`src/rtl/othello_pkg.sv`:
```
`default_nettype none
// ============================================================================
//  Module   : othello_pkg
//  Purpose  : Shared definitions for the Othello board renderer. Contains the
//             scheduler state encoding, the cell-plotter select codes and the
//             board-memory cell codes. A helper maps a board cell and a
//             cursor hit to a plotter select code.
//  Ports    : none (package)
//  Revision : 1.0 - initial release
// ============================================================================
package othello_pkg;

  typedef enum logic [2:0] {
    ST_IDLE  = 3'd0,
    ST_FETCH = 3'd1,
    ST_LATCH = 3'd2,
    ST_FIRE  = 3'd3,
    ST_WAIT  = 3'd4
  } sched_state_t;

  // Cell-plotter select codes
  localparam logic [1:0] SEL_EMPTY  = 2'b00;
  localparam logic [1:0] SEL_CURSOR = 2'b01;
  localparam logic [1:0] SEL_BLACK  = 2'b10;
  localparam logic [1:0] SEL_WHITE  = 2'b11;

  // Board-memory cell codes; 01 is unused and is drawn as empty
  localparam logic [1:0] BRD_EMPTY  = 2'b00;
  localparam logic [1:0] BRD_UNUSED = 2'b01;
  localparam logic [1:0] BRD_BLACK  = 2'b10;
  localparam logic [1:0] BRD_WHITE  = 2'b11;

  // The cursor marker is only shown on an empty square; stones always win.
  function automatic logic [1:0] cell_select(input logic [1:0] brd,
                                             input logic       on_cursor);
    logic [1:0] sel;
    sel = SEL_EMPTY;
    case (brd)
      BRD_BLACK: sel = SEL_BLACK;
      BRD_WHITE: sel = SEL_WHITE;
      default:   sel = on_cursor ? SEL_CURSOR : SEL_EMPTY;
    endcase
    return sel;
  endfunction

endpackage
`default_nettype wire

```
`src/rtl/cell_wait_timer.sv`:
```
`default_nettype none
// ============================================================================
//  Module   : cell_wait_timer
//  Purpose  : Loadable down-counter used to hold the scheduler in WAIT while
//             the cell plotter draws. Loading N gives N+1 cycles until and
//             including the first cycle with expired high.
//  Ports    : clock      - rising-edge clock
//             resetn     - asynchronous active-low reset
//             load       - load load_value (priority over counting)
//             load_value - value to load
//             expired    - high while the count is zero
//  Revision : 1.0 - initial release
// ============================================================================
module cell_wait_timer #(
  parameter int WIDTH = 8
) (
  input  logic             clock,
  input  logic             resetn,
  input  logic             load,
  input  logic [WIDTH-1:0] load_value,
  output logic             expired
);

  logic [WIDTH-1:0] count;

  always_ff @(posedge clock or negedge resetn) begin
    if (!resetn) begin
      count <= '0;
    end else if (load) begin
      count <= load_value;
    end else if (count != '0) begin
      count <= count - 1'b1;
    end
  end

  assign expired = (count == '0);

endmodule
`default_nettype wire

```
`src/rtl/board_render_sched.sv`:
```
`default_nettype none
// ============================================================================
//  Module   : board_render_sched
//  Purpose  : Schedules cell draws of an 8x8 Othello board onto a cell
//             plotter. Supports a full 64-cell redraw (start) and a
//             single-cell redraw (upd_req/upd_ack). Each cell takes
//             FETCH, LATCH, FIRE and WAIT_CYCLES cycles of WAIT.
//  Ports    : clock, resetn         - clock, async active-low reset
//             start                 - full redraw request pulse
//             upd_req/row/col, ack  - single-cell redraw handshake
//             cur_row, cur_col      - cursor position
//             brd_addr, brd_data    - board memory read port (1-cycle latency)
//             ph_x, ph_y, ph_select - cell origin and select to the plotter
//             ph_enable             - one-cycle draw trigger per cell
//             busy, done            - status and completion pulse
//  Revision : 1.0 - initial release
// ============================================================================
module board_render_sched #(
  parameter logic [7:0] X0          = 8'd32,
  parameter logic [6:0] Y0          = 7'd12,
  parameter int         CELL_PX     = 12,
  parameter logic [7:0] WAIT_CYCLES = 8'd152
) (
  input  logic       clock,
  input  logic       resetn,
  input  logic       start,
  input  logic       upd_req,
  input  logic [2:0] upd_row,
  input  logic [2:0] upd_col,
  output logic       upd_ack,
  input  logic [2:0] cur_row,
  input  logic [2:0] cur_col,
  output logic [5:0] brd_addr,
  input  logic [1:0] brd_data,
  output logic [7:0] ph_x,
  output logic [6:0] ph_y,
  output logic [1:0] ph_select,
  output logic       ph_enable,
  output logic       busy,
  output logic       done
);

  import othello_pkg::*;

  localparam logic [7:0] PITCH_X = 8'(CELL_PX);
  localparam logic [6:0] PITCH_Y = 7'(CELL_PX);

  sched_state_t state;
  logic [5:0]   cell_idx;
  logic         full_mode;
  logic         restart;
  logic         wait_expired;
  logic         timer_load;
  logic         wait_exit;
  logic         restart_now;
  logic         last_cell;
  logic [2:0]   row;
  logic [2:0]   col;

  assign row = cell_idx[5:3];
  assign col = cell_idx[2:0];

  // A start arriving in the final WAIT cycle counts as a restart too.
  assign restart_now = restart | start;
  assign wait_exit   = (state == ST_WAIT) && wait_expired;
  assign last_cell   = !full_mode || (cell_idx == 6'd63);

  // Ack and done mark the transition cycle itself, so they decode the
  // registered state rather than lagging it by one clock.
  assign upd_ack = (state == ST_IDLE) && upd_req && !start;
  assign done    = wait_exit && !restart_now && last_cell;
  assign busy    = (state != ST_IDLE);

  // Loaded in FIRE with WAIT_CYCLES-1 so WAIT lasts exactly WAIT_CYCLES.
  assign timer_load = (state == ST_FIRE);

  cell_wait_timer #(
    .WIDTH (8)
  ) u_wait_timer (
    .clock      (clock),
    .resetn     (resetn),
    .load       (timer_load),
    .load_value (WAIT_CYCLES - 8'd1),
    .expired    (wait_expired)
  );

  always_ff @(posedge clock or negedge resetn) begin
    if (!resetn) begin
      state     <= ST_IDLE;
      cell_idx  <= 6'd0;
      full_mode <= 1'b0;
      restart   <= 1'b0;
      brd_addr  <= 6'd0;
      ph_x      <= 8'd0;
      ph_y      <= 7'd0;
      ph_select <= SEL_EMPTY;
      ph_enable <= 1'b0;
    end else begin
      ph_enable <= 1'b0;

      if (start && (state != ST_IDLE)) begin
        restart <= 1'b1;
      end

      case (state)
        ST_IDLE: begin
          if (start) begin
            full_mode <= 1'b1;
            cell_idx  <= 6'd0;
            brd_addr  <= 6'd0;
            state     <= ST_FETCH;
          end else if (upd_req) begin
            full_mode <= 1'b0;
            cell_idx  <= {upd_row, upd_col};
            brd_addr  <= {upd_row, upd_col};
            state     <= ST_FETCH;
          end
        end

        ST_FETCH: begin
          state <= ST_LATCH;
        end

        ST_LATCH: begin
          ph_x      <= X0 + ({5'd0, col} * PITCH_X);
          ph_y      <= Y0 + ({4'd0, row} * PITCH_Y);
          ph_select <= cell_select(brd_data,
                                   (row == cur_row) && (col == cur_col));
          ph_enable <= 1'b1;
          state     <= ST_FIRE;
        end

        ST_FIRE: begin
          state <= ST_WAIT;
        end

        ST_WAIT: begin
          if (wait_expired) begin
            restart <= 1'b0;
            if (restart_now) begin
              full_mode <= 1'b1;
              cell_idx  <= 6'd0;
              brd_addr  <= 6'd0;
              state     <= ST_FETCH;
            end else if (!last_cell) begin
              cell_idx  <= cell_idx + 6'd1;
              brd_addr  <= cell_idx + 6'd1;
              state     <= ST_FETCH;
            end else begin
              state <= ST_IDLE;
            end
          end
        end

        default: state <= ST_IDLE;
      endcase
    end
  end

endmodule
`default_nettype wire
```
`config.mk`:
```
export PLATFORM = ihp-sg13g2
export DESIGN_NAME = board_render_sched
export DESIGN_NICKNAME = d
export VERILOG_FILES = /design/src/rtl/othello_pkg.sv /design/src/rtl/cell_wait_timer.sv /design/src/rtl/board_render_sched.sv
export SDC_FILE = /design/constraint.sdc
export NUM_CORES = 1
export LEC_CHECK = 0
export CAP_MARGIN = 20
export CORE_ASPECT_RATIO = 0.75
export CORE_MARGIN = 18
export CORE_UTILIZATION = 60
export DETAILED_ROUTE_END_ITERATION = 6
export DONT_BUFFER_PORTS = 1
export HOLD_SLACK_MARGIN = 0.06
export PLACE_DENSITY = 0.91
export SLEW_MARGIN = 30
export SYNTH_ARGS = -nofsm -noshare
export SYNTH_HDL_FRONTEND = slang
export SYNTH_SLANG_ARGS = --single-unit
export TNS_END_PERCENT = 10
```
`constraint.sdc`:
```
create_clock -name clock -period 1.23 [get_ports clock]
set_input_delay 0.246 -clock clock [delete_from_list [all_inputs] [get_ports clock]]
set_output_delay 0.246 -clock clock [all_outputs]
set_load 0.03 [all_outputs]
```
==> summary.md, run 1 <==
| Metric | Value |
|---|---|
| Outcome | complete, but fails checks |
| Failing checks | negative setup slack |
| IO Pins | 45 |
| Power density cells | 1220 nW/um^2 |
| P&R area growth vs syn | 9.31% |
| Critical path class | register to output pin |
| Metal2 Use GR | 0.192 |
| Area share of the leading cell type in the synthesized netlist | 0.509 |
| Worst path required time | 0.98 ns |
| Max-fanout violation count | 0 |
| Buffer depth of the longest clock path | 2 |
| Vias | 1392 |
| Synth Area per Inst | 16.7 sq um |
| Post-synth cell types | 32 |
| Post-route clock period utilization | 1.12 |
| Total CTS buffers | 9 |
| Final Skew | 0.00321 ns |
| Full die area | 11600 sq um |
| Worst EP arrival | 1.13 ns |
| First-pass DRT Iterations | 4 |
| CP Capture Type | output pin |
| Sequential area share after synthesis | 0.509 |
| Initial drt markers | 141 |
| # diodes | 0 |
| LEAKAGE | 117 nW |
| Clk root buf | buf_4 |
| Gr busiest metal | Metal2 |
| Reg clk slew, reported paths | 0.04 ns |
| Largest cells by area after synthesis | dfrbpq_1 51%, o21ai_1 6.8%, nand2_1 5.4% |
| First-pass GRT wire length | 9.01 mm |
| Cells after Synth | 184 |
| Max Freq | 0.729 GHz |
| Initial antenna violation count | 0 |
| CTS tree | built |
| Routed len/inst | 28.5 um |
| Die width | 119 um |
| Commonest non-fill, non-tap cells in the layout | 30 x dfrbpq_1, 23 x nand2_1, 23 x o21ai_1, 23 x buf_1 |
| Global route total overflow | 0 |
| Fin util | 0.678 |
| Core area | 4960 sq um |
| Yosys warnings | 1 |
| Die Ht | 98.0 um |
| Critical Path Start Type | register |
| Vias per cell | 6.63 |
| Setup ws final | -0.142 ns |
| Relative slew slack | 0.892 |
| Share of layout cells above drive strength 1 | 0.133 |
| MaxCap Viol Count | 0 |
| Largest net degree at the start of global routing | 33 |
| H-tree levels | 3 |
| Type of the tightest min-delay check | input pin to async pin |
| Min Tclk post-route | 1.37 ns |
| Commonest non-fill, non-tap cell in the layout | dfrbpq_1 |
| Worst slew pin tran | 0.270 ns |
| Register-to-register setup slack | 0.02 ns |
| Fin. Hold Viols | 0 |
| Final setup TNS | -0.142 ns |
| Grt Metal4 use | 0.00168 |
| TritonCTS sink count | 32 |
| Crit path cell chain | nand4_1 -> o21ai_1 -> nand2_1 -> nor3_2 -> buf_8 |
| Final max-slew violation count | 0 |
| Tapcells | 0 |
| Buffers added on ports | 0 |
| Hpwl dp | 4.53 mm |
| Largest area contributor in the netlist | dfrbpq_1 |
| Mapped Area | 3080 sq um |
| Nets | 230 |
| Final setup vio count | 1 |
| Crit-path max cell delay | 0.20 ns |
| Cell Rows | 16 |
| Vias in the first global route | 1349 |
| RSZ-0062 raised after global routing | yes |
| Placer Congestion | 0.512 |
| Worst-Skew Late Latency | 0.22 ns |
| WL final | 5.99 mm |
| Crit-path slowest cell | dfrbpq_2 |
| GR Layer Usage Metal3 | 0.111 |
| Final ANT Viol Nets | 0 |
| Starting Density | 0.620 |
| DRC errors left | 0 |
| Peak VDD IR | 7890 uV |
| Total track usage | 0.0734 |
| Hold slack | 0.123 ns |
| Yosys reg bits | 32 |
| Critical path fanouts, max | 3 |
==> cells by family after synthesis <==
kind of cell / share of synthesized area
other cells: 0.00236
buf+inv: 0.0583
flops: 0.509
simple gates: 0.192
compound gates: 0.127
xor+xnor: 0.0613
mux: 0.0495
==> synthesized netlist by cell type (all sizes together) <==
cell	instances
nor2b	2
nor4	3
a22oi	1
xnor2	5
a21oi	12
nand3	3
nand2b	4
or2	3
and2	4
nand2	23
a221oi	1
dfrbpq	32
mux2	8
tielo	1
o21ai	23
or4	1
a21o	3
nor2	11
or3	1
inv	10
nand4	3
nor3	8
and3	1
buf	13
xor2	8
==> power by group <==
part / switching (mW) / total [mW] / internal (mW)
combinational: 0.682 / 1.17 / 0.490
clock: 0.235 / 0.502 / 0.267
sequential: 0.408 / 2.43 / 2.02
==> path summary, 6_finish.rpt <==
check,startpoint,end,cells after the start
max,cell_idx[0]$_DFFE_PN0P_,done,5
min in group clock,brd_data[1],ph_select[1]$_DFFE_PN0P_,1
min reg2reg,full_mode$_DFFE_PN0P_,full_mode$_DFFE_PN0P_,2
max reg2reg,cell_idx[0]$_DFFE_PN0P_,cell_idx[0]$_DFFE_PN0P_,7
max in group asynchronous,resetn,u_wait_timer.count[2]$_DFFE_PN0P_,0
min,resetn,restart$_DFF_PN0_,0
==> what timing repair did <==
action,CTS,global route
endpoints found under the setup margin,2,8
hold buffers,0,0
setup buffers,4,2
pin swaps,4,4
gates resized for setup,2,3
hold endpoints to repair,0,0
==> layer usage <==
| layer | wire (um) | vias up | part of all wire |
|---|---|---|---|
| Metal1 | - | 687 | - |
| Metal2 | 3040 | 652 | 0.51 |
| Metal3 | 2610 | 53 | 0.44 |
| Metal4 | 333 | 0 | 0.056 |
| Metal5 | 0 | - | 0 |
==> state kept, by name, indices dropped and copies added, names as in the netlist <==
signal and count:
u_wait_timer.count 8, full_mode 1, restart 1, ph_y 5, cell_idx 6, ph_select 2
ph_enable 1, state 3, ph_x 5
==> stage by stage <==
| stage | instances | instance area, sq um | worst slack [ns] | power, mW |
|---|---|---|---|---|
| floorplan | 188 | 3120 | -0.00720 | 3.26 |
| global placement | 195 | 3180 | 0.0799 | 3.47 |
| detailed placement | 195 | 3180 | 0.0316 | 3.56 |
| CTS | 208 | 3340 | -0.0934 | 4.08 |
| global route | 210 | 3370 | -0.256 | 4.32 |
| finish | 210 | 3370 | -0.142 | 4.11 |
==> cell type report <==
cell class,count,area [sq um]
clock buffers,9,131
fillers,246,1600
inverters,10,56.2
multi-input cells,128,1340
flip-flops and latches,32,1570
tie cells,5,36.3
repair buffers,26,229
==> worst max-delay path: cells and delay by family, from the launching register on <==
family          cells  cell delay [ns]
simple gates        3             0.40
flops               1             0.20
compound gates      1             0.19
buf+inv             1             0.11
Note: power is estimated with default switching activity, not from simulation.
==> run 2, diff against run 1 <==
- CORE_UTILIZATION: 60 -> 55
- PLACE_DENSITY: 0.91 -> 0.85
==> run 2 against run 1 <==
Net effect: the flow still finishes with violations (negative setup slack); critical path depth increased by 2; worst setup slack improved by 0.016 ns; utilization decreased by 1.0 points; via count increased by 0.36%; global-route usage decreased by 0.28 points; register-to-register slack got worse by 0.15 ns; combinational power about the same.
==> summary.md, run 2 (synthesis gave the netlist of run 1 again) <==
| Metric | Value |
|---|---|
| Peak VDD IR | 10100 uV (+28%) |
| Max-fanout violation count | 0 (unchanged) |
| IO Pins | 45 (unchanged) |
| RSZ-0062 raised after global routing | yes |
| Final setup TNS | -0.791 ns (-0.649 ns) |
| Max Freq | 0.737 GHz (+1.2%) |
| TritonCTS sink count | 32 (unchanged) |
| Critical Path Start Type | register |
| Reg clk slew, reported paths | 0.04 ns (about the same) |
| Vias in the first global route | 1423 (+5.5%) |
| MaxCap Viol Count | 0 (unchanged) |
| Placed Area | 3190 sq um (+0.34%) |
| H-tree levels | 3 (unchanged) |
| Final ANT Viol Nets | 0 (unchanged) |
| Biggest register | u_wait_timer.count |
| Routed len/inst | 26.9 um (-5.6%) |
| Setup ws final | -0.127 ns (+0.0156 ns) |
| Worst path required time | 1.33 ns (+0.35 ns) |
| Final Cell Area | 3470 sq um (+3.1%) |
| Vias | 1397 (+0.36%) |
| Max reg flops | 8 (unchanged) |
| WL final | 5.98 mm (-0.18%) |
| DRC errors left | 0 (unchanged) |
| Core area | 5200 sq um (+4.7%) |
| Final max-slew violation count | 0 (unchanged) |
| Failing checks | negative setup slack |
| Logic gate share of total power | 0.292 (+0.006) |
| P&R area growth vs syn | 12.7% |
| Nets | 242 (+5.2%) |
| Buffer depth of the longest clock path | 2 (unchanged) |
| Type of the tightest min-delay check | input pin to async pin |
| Critical path fanouts, max | 8 (+5) |
| Cell Rows | 16 (unchanged) |
| Final setup vio count | 7 (+6) |
| Fin. Hold Viols | 0 (unchanged) |
| Largest net degree at the start of global routing | 33 (unchanged) |
| First-pass DRT Iterations | 4 (unchanged) |
| Worst-Skew Late Latency | 0.22 ns (about the same) |
| Die Ht | 101 um (+2.8%) |
| Post-route clock period utilization | 1.10 (-0.0127) |
| CP Capture Type | register |
| Starting Density | 0.593 (-0.0277) |
| Full die area | 12300 sq um (+6.0%) |
| Part of the power in registers | 0.587 (-0.005) |
| Min Tclk post-route | 1.36 ns (-0.0156 ns) |
| CTS tree | built |
| Largest registers | u_wait_timer.count: 8 flops, cell_idx: 6 flops |
| Worst EP arrival | 1.45 ns (+0.32 ns) |
| Initial drt markers | 80 (-43%) |
| Switch Pwr | 1.32 mW (-0.67%) |
| Final Skew | 0.00512 ns (+0.00190 ns) |
| Commonest non-fill, non-tap cell in the layout | buf_1 |
| Sw frac | 0.319 (-0.00374) |
| # diodes | 0 (unchanged) |
| Hpwl dp | 4.45 mm (-1.9%) |
| Relative slew slack | 0.894 (+0.00175) |
| Vias per cell | 6.29 (-5.1%) |
| Clock power share | 0.121 (about the same) |
| Die width | 122 um (+3.1%) |
| Placer Congestion | 0.499 (-2.4%) |
| Share of layout cells above drive strength 1 | 0.162 (+0.0288) |
| Commonest non-fill, non-tap cells in the layout | 31 x buf_1, 26 x dfrbpq_1, 23 x o21ai_1 |
| Clk root buf | buf_4 |
| Initial antenna violation count | 0 (unchanged) |
| Critical path class | register to register |
| Buffers added on ports | 0 (unchanged) |
| Tapcells | 0 (unchanged) |
| First-pass GRT wire length | 9.18 mm (+1.9%) |
| Outcome | complete, but fails checks |
| Total track usage | 0.0705 (-0.00282) |
| Global route total overflow | 0 (unchanged) |
| Worst slack, placed | 0.0291 ns (-0.00248 ns) |
| Internal cell power | 2.81 mW (+1.1%) |
| LEAKAGE | 130 nW (+11%) |
| Total CTS buffers | 9 (unchanged) |
| Worst slew pin tran | 0.266 ns (-0.00438 ns) |
| Power density cells | 1190 nW/um^2 (-2.5%) |
==> run 2: cell count changes in the layout (fill, tap and decap cells not counted), sizes merged <==
| cell | delta |
|---|---|
| buf | +12 |
==> run 2: critical path: stages (launching register included) <==
cell,delay (ns)
dfrbpq_2,0.19
nor4_2,0.19
nand3_1,0.15
buf_1,0.10
buf_1,0.07
a221oi_1,0.17
buf_4,0.18
mux2_2,0.18
==> run 2: area by class of cell <==
cell class | count | area, sq um
Fill cell | 239 | 1730
Multi-Input combinational cell | 128 | 1350
Timing Repair Buffer | 38 | 323
Sequential cell | 32 | 1580
Clock buffer | 9 | 131
Inverter | 10 | 54.4
Tie cell | 5 | 36.3
==> run 2: timing repair <==
action,CTS,global route
hold buffers,0,0
pin swaps,5,6
endpoints found under the setup margin,2,9
gates resized for setup,7,4
setup buffers,13,4
==> run 2: power by group through the flow <==
stage               logic [mW]  registers, mW  clock network [mW]
floorplan                0.830           2.43                   0
global placement          1.09           2.40                   0
detailed placement        1.14           2.43                   0
CTS                       1.18           2.42               0.502
global route              1.33           2.47               0.551
finish                    1.20           2.42               0.498
==> run 2: final timing paths <==
check,startpoint,to,slack [ns],cells past startpoint
max in group asynchronous,resetn,ph_y[6]$_DFFE_PN0P_,1.07,0
max,u_wait_timer.count[7]$_DFFE_PN0P_,cell_idx[0]$_DFFE_PN0P_,-0.13,7
min,resetn,state[2]$_DFFE_PN0P_,0.13,0
max reg2reg,u_wait_timer.count[7]$_DFFE_PN0P_,cell_idx[0]$_DFFE_PN0P_,-0.13,7
min in group clock,brd_data[1],ph_select[1]$_DFFE_PN0P_,0.16,1
min reg2reg,full_mode$_DFFE_PN0P_,full_mode$_DFFE_PN0P_,0.29,2
==> run 2: layer usage <==
layer	routed length [um]	GRT usage
Metal5	0	0
Metal4	259	0.00317
Metal3	2610	0.112
Metal2	3110	0.175
==> run 2: metrics by stage <==
step           power [mW]  cells  utilization  hold WS, ns
4_1_cts              4.11    218        0.660        0.133
3_5_place_dp         3.57    196        0.613        0.289
5_1_grt              4.36    222        0.668        0.116
2_1_floorplan        3.26    188            -        0.263
6_report             4.13    222        0.668        0.127
3_3_place_gp         3.49    196        0.613        0.284
